`src/rtl/uart_tx_serializer_if.sv`:
```
// Read-side handshake between the byte-wide TX FIFO and the UART serializer.
// The serializer is the master: it issues the pop strobe and consumes the head byte.
interface uart_tx_serializer_if;
    logic       fifo_empty;
    logic [7:0] fifo_rdata;
    logic       fifo_pop;

    modport master (output fifo_pop, input fifo_empty, input fifo_rdata);
    modport slave  (input fifo_pop, output fifo_empty, output fifo_rdata);
endinterface

```
`src/rtl/uart_tx_serializer.sv`:
```
// UART transmit serializer: pops one byte per frame from the TX FIFO and sends
// start, 8 data bits LSB first, optional even parity and 1 or 2 stop bits.
module uart_tx_serializer #(
    parameter int PARITY_EN = 0,
    parameter int STOP_BITS = 1
) (
    input  logic                        clk,
    input  logic                        rst,
    input  logic                        tx_en,
    input  logic [15:0]                 clk_divider,
    uart_tx_serializer_if.master        fifo_if,
    output logic                        sout,
    output logic                        busy
);
    typedef enum logic [2:0] {
        S_IDLE   = 3'd0,
        S_START  = 3'd1,
        S_DATA   = 3'd2,
        S_PARITY = 3'd3,
        S_STOP   = 3'd4
    } state_t;

    localparam logic [2:0] STOP_LAST = 3'(STOP_BITS - 1);

    state_t      r_state;
    state_t      w_state_next;
    logic [15:0] r_div_cnt;
    logic [15:0] w_div_cnt_next;
    logic [15:0] r_period;
    logic [15:0] w_period_next;
    logic [2:0]  r_bit_cnt;
    logic [2:0]  w_bit_cnt_next;
    logic [7:0]  r_shift;
    logic [7:0]  w_shift_next;
    logic        r_parity;
    logic        w_parity_next;
    logic        r_sout;
    logic        w_sout_next;
    logic        r_busy;
    logic        w_busy_next;
    logic        w_launch;
    logic        w_bit_end;
    logic        w_frame_end;
    logic        w_pop;

    function automatic logic even_parity(input logic [7:0] data);
        return ^data;
    endfunction

    // Reset also blocks the launch so an aborted frame never leads to a pop.
    assign w_launch    = tx_en & ~fifo_if.fifo_empty & ~rst;
    assign w_bit_end   = (r_div_cnt == (r_period - 16'd1));
    assign w_frame_end = (r_state == S_STOP) & w_bit_end & (r_bit_cnt == STOP_LAST);
    assign w_pop       = w_launch & ((r_state == S_IDLE) | w_frame_end);

    // State and datapath registers.
    always_ff @(posedge clk) begin
        if (rst) begin
            r_state   <= S_IDLE;
            r_div_cnt <= 16'd0;
            r_period  <= 16'd1;
            r_bit_cnt <= 3'd0;
            r_shift   <= 8'd0;
            r_parity  <= 1'b0;
            r_sout    <= 1'b1;
            r_busy    <= 1'b0;
        end else begin
            r_state   <= w_state_next;
            r_div_cnt <= w_div_cnt_next;
            r_period  <= w_period_next;
            r_bit_cnt <= w_bit_cnt_next;
            r_shift   <= w_shift_next;
            r_parity  <= w_parity_next;
            r_sout    <= w_sout_next;
            r_busy    <= w_busy_next;
        end
    end

    // Next-state logic.
    always_comb begin
        w_state_next = r_state;
        case (r_state)
            S_IDLE: begin
                if (w_launch) w_state_next = S_START;
                else          w_state_next = S_IDLE;
            end
            S_START: begin
                if (w_bit_end) w_state_next = S_DATA;
                else           w_state_next = S_START;
            end
            S_DATA: begin
                if (w_bit_end && (r_bit_cnt == 3'd7))
                    w_state_next = (PARITY_EN != 0) ? S_PARITY : S_STOP;
                else
                    w_state_next = S_DATA;
            end
            S_PARITY: begin
                if (w_bit_end) w_state_next = S_STOP;
                else           w_state_next = S_PARITY;
            end
            S_STOP: begin
                if (w_frame_end) w_state_next = w_launch ? S_START : S_IDLE;
                else             w_state_next = S_STOP;
            end
            default: w_state_next = S_IDLE;
        endcase
    end

    // Bit timing counters, shift register and latched frame parameters.
    always_comb begin
        w_div_cnt_next = r_div_cnt;
        w_bit_cnt_next = r_bit_cnt;
        w_shift_next   = r_shift;
        w_parity_next  = r_parity;
        w_period_next  = r_period;
        if ((r_state == S_IDLE) || w_bit_end) w_div_cnt_next = 16'd0;
        else                                  w_div_cnt_next = r_div_cnt + 16'd1;
        if (w_state_next != r_state)
            w_bit_cnt_next = 3'd0;
        else if (w_bit_end && ((r_state == S_DATA) || (r_state == S_STOP)))
            w_bit_cnt_next = r_bit_cnt + 3'd1;
        else
            w_bit_cnt_next = r_bit_cnt;
        if (w_pop) begin
            w_shift_next  = fifo_if.fifo_rdata;
            w_parity_next = even_parity(fifo_if.fifo_rdata);
            w_period_next = (clk_divider == 16'd0) ? 16'd1 : clk_divider;
        end else if ((r_state == S_DATA) && w_bit_end) begin
            w_shift_next  = {1'b0, r_shift[7:1]};
        end else begin
            w_shift_next  = r_shift;
        end
    end

    // Outputs: sout/busy are computed from the upcoming state and registered.
    always_comb begin
        w_busy_next = (w_state_next != S_IDLE);
        case (w_state_next)
            S_IDLE:   w_sout_next = 1'b1;
            S_START:  w_sout_next = 1'b0;
            S_DATA:   w_sout_next = w_shift_next[0];
            S_PARITY: w_sout_next = w_parity_next;
            S_STOP:   w_sout_next = 1'b1;
            default:  w_sout_next = 1'b1;
        endcase
    end

    assign fifo_if.fifo_pop = w_pop;
    assign sout             = r_sout;
    assign busy             = r_busy;
endmodule

```
`src/flat_wrapper.sv`:
```
// flat-port wrapper written by rule: the top's interface ports become plain ports
module uart_tx_serializer_flat 
#(
    parameter int PARITY_EN = 0,
    parameter int STOP_BITS = 1
)
  (clk, rst, tx_en, clk_divider, sout, busy, fifo_if_fifo_pop, fifo_if_fifo_empty, fifo_if_fifo_rdata);
  uart_tx_serializer_if fifo_if_i ();
  input  logic clk;
  input  logic rst;
  input  logic tx_en;
  input  logic [15:0] clk_divider;
  output logic sout;
  output logic busy;
  output wire logic [$bits(fifo_if_i.fifo_pop)-1:0] fifo_if_fifo_pop;
  input wire logic [$bits(fifo_if_i.fifo_empty)-1:0] fifo_if_fifo_empty;
  input wire logic [$bits(fifo_if_i.fifo_rdata)-1:0] fifo_if_fifo_rdata;
  assign fifo_if_fifo_pop = fifo_if_i.fifo_pop;
  assign fifo_if_i.fifo_empty = fifo_if_fifo_empty;
  assign fifo_if_i.fifo_rdata = fifo_if_fifo_rdata;
  uart_tx_serializer #(.PARITY_EN(PARITY_EN), .STOP_BITS(STOP_BITS)) u_core (.clk(clk), .rst(rst), .tx_en(tx_en), .clk_divider(clk_divider), .fifo_if(fifo_if_i), .sout(sout), .busy(busy));
endmodule
```
`config.mk`:
```
export PLATFORM = asap7
export DESIGN_NAME = uart_tx_serializer_flat
export DESIGN_NICKNAME = d
export VERILOG_FILES = /design/src/rtl/uart_tx_serializer_if.sv /design/src/rtl/uart_tx_serializer.sv /design/src/flat_wrapper.sv
export SDC_FILE = /design/constraint.sdc
export NUM_CORES = 1
export LEC_CHECK = 0
export BUFFER_PORTS_ARGS = -buffer_cell BUFx2_ASAP7_75t_R
export CORE_ASPECT_RATIO = 1.25
export CORE_UTILIZATION = 40
export CORNER = BC
export DETAILED_ROUTE_END_ITERATION = 8
export HOLD_SLACK_MARGIN = 5.0
export MAX_ROUTING_LAYER = M5
export PLACE_DENSITY_LB_ADDON = 0.2
export SYNTH_ARGS = -nofsm -noshare
export SYNTH_HDL_FRONTEND = slang
export SYNTH_SLANG_ARGS = --single-unit
```
`constraint.sdc`:
```
# times in ps, capacitances in fF
create_clock -name clk -period 730 [get_ports clk]
set_input_delay 109.5 -clock clk [delete_from_list [all_inputs] [get_ports clk]]
set_output_delay 109.5 -clock clk [all_outputs]
set_load 2 [all_outputs]
```
==> impl_metrics.ini, run 1 <==
[synthesis]
yosys.area.top_type = DFFHQNx1
synthFlopType = DFFHQNx1
synth_most_common_cell = DFFHQNx1
synth.avg_cell_area_um2 = 0.1371
yosysSeqAreaShare = 0.3188
synth.area.top_cells = DFFHQNx1 (32%), XNOR2x2 (8.2%), OA21x2 (5.5%), XOR2x2 (5.4%), OAI21x1 (5.2%)
yosysTopAreaCellShare = 0.3188
syn-num-nets = 355
synthTopCellsByCount = DFFHQNx1 (49), AND3x1 (24), OA21x2 (24)
synth_cell_types = 38
async_flop_share = 0
ys_seq_elements = 49
synth_area_um2 = 44.82
synth_warnings = 1
syn_inst = 327

[floorplan]
core.rowCount = 43
die_w_um = 11.47
die_height_um = 13.83
core_um2 = 109.1
die_area_um2 = 158.6
start_util = 0.4109
ios = 31

[place]
place_inst = 424
io_buffers = 30
post_dp_cell_area_um2 = 47.56
routabilityCongestion = 0.5692
detailed_place_hpwl_um = 591.2
pre_cts_slack_ps = 232.5

[finish]
area_delta_synth_final_pct = 8.620
final_core_util = 0.4463
final_area_um2 = 48.68
n_antenna_cell = 0
fin_cells = 432
num-fill-cells = 567
nets = 373
layout-drive-gt1-share = 0.4075

[worst_setup_path]
rr_startpoint = u_core.r_period[0]
cp_slowest_cell = AND2x2
path_cells = AND4x1 > AND4x1 > XNOR2x2 > OR5x1 > OR4x1 > AND2x2 > INVx2 > BUFx2
start_kind = flop
cp_num_buf_inv = 2
path_class = flop to primary output
critPathMaxFanout = 42
cp.arrival_ps = 421
crit_required_ps = 621
critPathMaxStageDelay_ps = 60
endpoint_kind = primary output
path_common_cell = AND4x1
crit_family = simple AND/OR/NAND/NOR gates
cp-startpoint = u_core.r_period[0]

[grt]
grt_pass1_vias = 2705
grt_pass1_wl_um = 1279
globalRouteTotalUtil = 0.07985
grt_max_degree = 43
grt-ovfl-total = 0

[clock_tree]
postCtsHoldBufs = 0
clockBufferDepth = 2
worstSkewPairLatency_ps = 45
root_buffer = BUFx4
cts_setup_buffers = 0
numCtsBuffers = 5
path_clk_slew_ps = 22
cts_tree = done
clock-sinks = 49
htree_levels = 2
postCtsResizedCells = 0

[sta]
worstMarginPinSlew_ps = 156.5
slew_viol_final = 0
finClkSkew_ps = 3.892
fin_crit_ps = 530.4
period_share = 0.7266
relSlewSlack = 0.5109
fmax_mhz = 1885
hold_viol = 0
rsz0062_at_grt = no
setup_viol = 0
fin_tns_setup_ps = 0
worst_slack_ps = 199.6
hold_slack_ps = 45.20

[pwr]
power.switching_uw = 65.62
power_uw = 238.5
p_comb_frac = 0.222
leakagePower_nw = 30.94
seqPwrFrac = 0.473
ir_drop_v = 0.001515
p_per_area_nw_per_um2 = 4899
pwr-share-clk = 0.305
p_int_uw = 172.8
swShare = 0.2751

[detailed_routing]
vias = 2825
avgRoutedWirePerCell_um = 1.780
dr.pass1.iters = 5
wirelength_um = 769
route.detailed.drc = 0
drtIter0Drc = 48
ant_nets = 0
drt-vias-per-instance = 6.539

[min_path]
hp-class = flop to flop
min_from = u_core.r_shift[7]

[status]
outcome = finished, final reports clean

[flow_run]
drv_cap = 0
state kept, by name (all words and copies together) (netlist names):
| register | count |
|---|---|
| u_core.r_div_cnt | 16 |
| u_core.r_period | 16 |
| u_core.r_shift | 8 |
| u_core.r_bit_cnt | 3 |
| u_core.r_state | 3 |
| u_core.busy | 1 |
| u_core.r_parity | 1 |
| u_core.sout | 1 |
cells in the final DEF, fill, tap and decap left out, types with 5 or more instances in the layout:
master and count:
OR2x2 7, OA211x2 7, BUFx4 5, DFFHQNx1 49, NAND2x1 23, AND2x2 17, AOI21x1 5, AND5x1 5
XNOR2x2 23, OR4x1 11, AND3x1 24, OR5x1 5, OAI21x1 20, BUFx2 30, XOR2x2 15, OR3x1 15
OA21x2 24, INVx1 17, AND4x1 11
final cells by class:
cell class | count | area (um^2) | area share
Clock buffer | 6 | 0.9477 | 0.01947
Clock inverter | 2 | 0.1750 | 0.003594
Inverter | 18 | 0.8019 | 0.01647
Multi-Input combinational cell | 241 | 27.77 | 0.5705
Sequential cell | 49 | 14.29 | 0.2935
Tap cell | 86 | 2.508 | 0.05151
Timing Repair Buffer | 30 | 2.187 | 0.04492
layer usage:
metal	GRT usage	share of wire	vias to the layer above	wire [um]
M6	-	0	0	0
M5	0.02267	0.034	0	26
M3	0.1296	0.52	93	400
M4	0.01519	0.043	24	33
M2	0.1297	0.40	1516	308
M7	-	0	-	0
M1	-	-	1192	-
kinds of logic (layout without fill, tap and decap cells):
group,count (synthesis),count (layout),synth area share
simple gates,129,129,0.2794
compound gates,71,71,0.1926
flops,49,49,0.3188
buf+inv,37,56,0.06148
xor+xnor,41,41,0.1477
power by group through the flow:
stage	sequential (mW)	combinational [mW]	clock, mW
after floorplan	0.115	0.0493	0
after global placement	0.117	0.0528	0
after detailed placement	0.117	0.0528	0
after CTS	0.113	0.0529	0.0740
after global routing	0.113	0.0550	0.0770
final	0.113	0.0529	0.0727
final timing paths:
check | end | slack, ps | cells after the start
worst max-delay path | fifo_if_fifo_pop | 200 | 8
worst min-delay path | u_core.r_shift[7] | 45 | 2
worst max register to register | u_core.sout | 330 | 9
worst min register to register | u_core.r_shift[7] | 45 | 2
worst reg2reg max path, stage by stage (launching register included):
cell and delay, ps:
DFFHQNx1 60, AND4x1 54, AND4x1 36, XNOR2x2 27
OR5x1 32, OR4x1 31, AND2x2 61, INVx2 52
AO221x1 28, AO31x2 17
Note: power is estimated with default switching activity, not from simulation.
==> run 2: changes to the inputs <==
- ABC_AREA: unset -> 1
- clock period: 730 -> 475 ps (I/O delays scaled with it)
==> run 2 against run 1 <==
- non-clock buffer count grew 1
- clock skew up 0.37 ps
- via count grew 22%
- clock power increased by 26%
- synthesized area rose by 24%
- largest power group unchanged
- sequential share of layout area is 5.4 points lower
- sequential cell count is the same
- critical path depth grew 3
- power rose by 63%
- register-to-register slack lost 230 ps
- highest routed layer unchanged
- critical path type unchanged
- routed wire length up 23%
- first-iteration DRC count grew 29%
==> impl_metrics.ini, run 2 <==
[synthesis]
synth_comb_area_leader = simple AND/OR/NAND/NOR gates
synth_compound_area_frac = 0.1528
syn-num-nets = 495
synth_most_common_cell = INVx1
synth.avg_cell_area_um2 = 0.1185
yosys.area.top_type = DFFHQNx1
synth_area_um2 = 55.36
synth_warnings = 1
synth_cell_types = 31
yosysTopAreaCellShare = 0.2581
async_flop_share = 0
synth.area.top_cells = DFFHQNx1 (26%), NAND2x1 (9.8%), XOR2x2 (8.1%), AND3x1 (6.3%), INVx1 (6.3%)
yosys.area_share.simple = 0.3879
ys_seq_elements = 49
yosysSeqAreaShare = 0.2581
synthXorXnorAreaFrac = 0.1046
synthFlopType = DFFHQNx1
synthAdderAreaFrac = 0
synthTopCellsByCount = INVx1 (80), NAND2x1 (62), DFFHQNx1 (49)
syn_inst = 467

[clock_tree]
cts_tree = done
htree_levels = 2
clock-sinks = 49
root_buffer = BUFx4
postCtsResizedCells = 0
postCtsHoldBufs = 0
clockBufferDepth = 2
cts_setup_buffers = 0
numCtsBuffers = 5
path_clk_slew_ps = 21
worstSkewPairLatency_ps = 45

[sta]
hold_viol = 0
hold_slack_ps = 40.23
period_share = 0.9140
worst_slack_ps = 40.87
relSlewSlack = 0.6145
setup_viol = 0
rsz0062_at_grt = no
finClkSkew_ps = 4.263
worstMarginPinSlew_ps = 123.4
fin_crit_ps = 434.1
slew_viol_final = 0
fmax_mhz = 2303
fin_tns_setup_ps = 0

[worst_setup_path]
start_kind = flop
endpoint = fifo_if_fifo_pop
crit_required_ps = 404
path_class = flop to primary output
cp.arrival_ps = 363
rr_startpoint = u_core.r_period[0]
critPathMaxStageDelay_ps = 65
cp.depth = 11
cp_slowest_cell = DFFHQNx1
reg2reg_slack_ps = 97
regToRegEndpoint = u_core.busy
endpoint_kind = primary output
crit_family = simple AND/OR/NAND/NOR gates
cp-startpoint = u_core.r_period[0]
path_common_cell = NAND2x2
critPathMaxFanout = 14
worstRegToRegCells = 15
path_cells = NAND2x2 > NOR2x2 > NAND2x2 > NOR2x2 > NAND2x1 > XOR2x1 > NAND2x1 > NOR2x1 > NAND2x2 > OAI21x1 > BUFx2
cp_num_buf_inv = 1

[floorplan]
core.rowCount = 48
start_util = 0.4078
core_um2 = 135.8
die_w_um = 12.52
die_height_um = 15.15
ios = 31
die_area_um2 = 189.7

[place]
io_buffers = 30
pre_cts_slack_ps = 89.73
routabilityCongestion = 0.5824
place_inst = 581
detailed_place_hpwl_um = 789
post_dp_cell_area_um2 = 58.79

[finish]
final_core_util = 0.4390
n_antenna_cell = 0
largestRegisters = u_core.r_div_cnt: 16 flops, u_core.r_period: 16 flops, u_core.r_shift: 8 flops
num-fill-cells = 718
fin_cells = 588
final_cell_mix = INVx1 (80), NAND2x1 (62), DFFHQNx1 (49)
nets = 520
layout-drive-gt1-share = 0.2683
area_delta_synth_final_pct = 7.664
final_area_um2 = 59.60
final_common_cell = INVx1

[grt]
grt_pass1_vias = 3479
grt_max_degree = 25
globalRouteTotalUtil = 0.08373
grt-ovfl-total = 0
grt_pass1_wl_um = 1575

[detailed_routing]
vias = 3445
dr.pass1.iters = 2
wirelength_um = 949
ant_nets = 0
wl_m4_um = 30
avgRoutedWirePerCell_um = 1.614
wl_m3_um = 500
m2_length_um = 393
drt-vias-per-instance = 5.859
drtIter0Drc = 62
route.detailed.drc = 0

[flow_run]
drv_cap = 0

[pwr]
leakagePower_nw = 39.27
ir_drop_v = 0.002118
power_uw = 389.0
p_per_area_nw_per_um2 = 6527

[min_path]
hp-class = primary input to flop

[status]
outcome = finished, final reports clean
[run 2: logic make-up (layout without fill, tap and decap cells)]
kind of cell,count (synthesis),in the layout
buffers and inverters,95,120
AND/OR/NAND/NOR,209,209
flip-flops,49,49
XOR/XNOR,36,36
AO/OA/AOI/OAI,78,78
[run 2: how the worst min path moves through the flow]
stage,startpoint,end,cells after the start
after floorplan,u_core.r_div_cnt[15],u_core.r_div_cnt[15],1
after global placement,u_core.r_div_cnt[15],u_core.r_div_cnt[15],1
after detailed placement,u_core.r_div_cnt[15],u_core.r_div_cnt[15],1
after CTS,clk_divider[2],u_core.r_period[2],2
after global routing,clk_divider[10],u_core.r_period[10],2
final,clk_divider[2],u_core.r_period[2],2
[run 2: area by class of cell]
class	instances	area [um^2]	area share
Tap cell	96	2.799	0.04697
Clock buffer	6	0.7436	0.01248
Clock inverter	1	0.07290	0.001223
Inverter	82	3.645	0.06115
Multi-Input combinational cell	323	35.72	0.5993
Sequential cell	49	14.29	0.2397
Timing Repair Buffer	31	2.333	0.03914
[run 2: where the power goes]
group / total (mW) / switching (mW) / internal [mW]
Sequential: 0.170 / 0.00734 / 0.162
Combinational: 0.128 / 0.0740 / 0.0537
Clock: 0.0917 / 0.0509 / 0.0408
Total: 0.389 / 0.132 / 0.257
[run 2: worst reg2reg max path, stage delays in order (launching register included)]
cell,delay [ps]
DFFHQNx1,65
NAND2x2,33
NOR2x2,31
NAND2x2,26
NOR2x2,15
NAND2x1,13
XOR2x1,28
NAND2x1,11
NOR2x1,12
NAND2x2,11
OAI21x1,42
BUFx6f,32
NOR2x2,19
AOI21x1,14
INVx1,10
NAND2x1,8
[run 2: layer usage]
metal | share of wire | track usage
M7 | 0 | -
M6 | 0 | -
M5 | 0.026 | 0.01832
M4 | 0.032 | 0.01033
M3 | 0.53 | 0.1378
M2 | 0.41 | 0.1440
==> run 3: changes to the inputs <==
- CELL_PAD_IN_SITES_DETAIL_PLACEMENT: unset -> 1
- CELL_PAD_IN_SITES_GLOBAL_PLACEMENT: unset -> 1
- RECOVER_POWER: unset -> 50
==> run 3 against run 2 <==
- clock skew fell by 0.15 ps
- sequential power about the same
- routed wire length is 7.7% higher
- clock power is 25% higher
- die area is the same
- utilization up 0.12 points
- fmax decreased by 0.83%
- final area grew 0.27%
- count of clock-buffer cells in the layout unchanged
- combinational power about the same
- register-to-register slack worse by 29 ps
==> impl_metrics.ini, run 3 (synthesized netlist as in run 2, its figures left out) <==
[sta]
worst_slack_ps = 37.26
rsz0062_at_grt = no
worstMarginPinSlew_ps = 157.9
relSlewSlack = 0.5067
fin_tns_setup_ps = 0
hold_viol = 0
period_share = 0.9216
fin_crit_ps = 437.7
slew_viol_final = 0
setup_viol = 0
finClkSkew_ps = 4.117
fmax_mhz = 2284

[finish]
final_common_cell = INVx1
nets = 521
layout-drive-gt1-share = 0.2632
seq_area_um2 = 14.29
n_antenna_cell = 0
final_cell_mix = INVx1 (81), NAND2x1 (64), DFFHQNx1 (49)
multi_input_area_um2 = 35.59
final_area_um2 = 59.76
num-fill-cells = 933
area_delta_synth_final_pct = 7.954
final_core_util = 0.4402
largestRegisters = u_core.r_div_cnt: 16 flops, u_core.r_period: 16 flops, u_core.r_shift: 8 flops

[floorplan]
core.rowCount = 48
die_height_um = 15.15
start_util = 0.4078
ios = 31
core_um2 = 135.8
die_area_um2 = 189.7
die_w_um = 12.52

[worst_setup_path]
endpoint_kind = primary output
path_class = flop to primary output
cp.arrival_ps = 366
critPathMaxFanout = 12
crit_required_ps = 404
start_kind = flop

[flow_run]
drv_cap = 0

[grt]
globalRouteTotalUtil = 0.09007
grt-ovfl-total = 0
grt_pass1_wl_um = 1703
grt_max_degree = 25
grt_pass1_vias = 3675

[detailed_routing]
wirelength_um = 1022
drtIter0Drc = 59
dr.pass1.iters = 2
drt-vias-per-instance = 6.044
vias = 3566
avgRoutedWirePerCell_um = 1.732
route.detailed.drc = 0
ant_nets = 0

[clock_tree]
htree_levels = 2
postCtsHoldBufs = 0
numCtsBuffers = 5
clock-sinks = 49
cts_setup_buffers = 0
cts_tree = done
postCtsResizedCells = 0
clockBufferDepth = 2
worstSkewPairLatency_ps = 46
path_clk_slew_ps = 25
root_buffer = BUFx4

[pwr]
leakagePower_nw = 39.29
ir_drop_v = 0.001719
p_per_area_nw_per_um2 = 6893

[place]
detailed_place_hpwl_um = 844.4
post_dp_cell_area_um2 = 58.82
io_buffers = 30
pre_cts_slack_ps = 97.23
routabilityCongestion = 0.5960

[status]
outcome = finished, final reports clean

[min_path]
hp-class = primary input to flop
-- run 3: layout make-up --
cell class / instances / share of cell area
multi-input cells: 323 / 0.5955
clock inverters: 2 / 0.002928
flip-flops and latches: 49 / 0.2391
repair buffers: 32 / 0.03952
well taps: 96 / 0.04684
inverters: 82 / 0.06026
clock buffers: 6 / 0.01586
-- run 3: metal layers --
layer  routed length [um]  up-vias  GRT usage  part of all wire
M5                     23        0    0.01681             0.023
M1                      -     1529          -                 -
M6                      0        0          -                 0
M2                    432     1933     0.1541              0.42
M7                      0        -          -                 0
M3                    536       78     0.1497              0.52
M4                     30       26    0.01270             0.029
-- run 3: metrics by stage --
step	hold slack, ps	power, mW	instances
6_report	36.64	0.4120	590
5_1_grt	34.89	0.4256	590
4_1_cts	36.70	0.4168	590
3_5_place_dp	42.51	0.3056	582
3_3_place_gp	42.41	0.3047	582
2_1_floorplan	40.96	0.2918	467
-- run 3: worst paths after layout --
path                                      startpoint              endpoint  slack [ps]  cells past startpoint
worst max-delay path              u_core.r_period[0]      fifo_if_fifo_pop          37                     12
worst min-delay path                  clk_divider[2]    u_core.r_period[2]          37                      2
worst max register to register    u_core.r_period[0]     u_core.r_shift[2]          67                     13
worst min register to register  u_core.r_div_cnt[15]  u_core.r_div_cnt[15]          43                      1
-- run 3: worst max-delay path, cell delays in order (launching register included) --
cell      delay (ps)
DFFHQNx1          64
NAND2x1           42
NOR2x2            34
NAND2x2           25
NOR2x2            14
NAND2x1           12
XOR2x1            28
NAND2x1           10
NOR2x1            10
NAND2x1           15
OAI21x1           17
BUFx3             23
BUFx2             19
-- run 3: where the power goes --
| part | internal [mW] | switching, mW |
|---|---|---|
| clock network | 0.0564 | 0.0587 |
| logic | 0.0534 | 0.0738 |
| registers | 0.162 | 0.00723 |
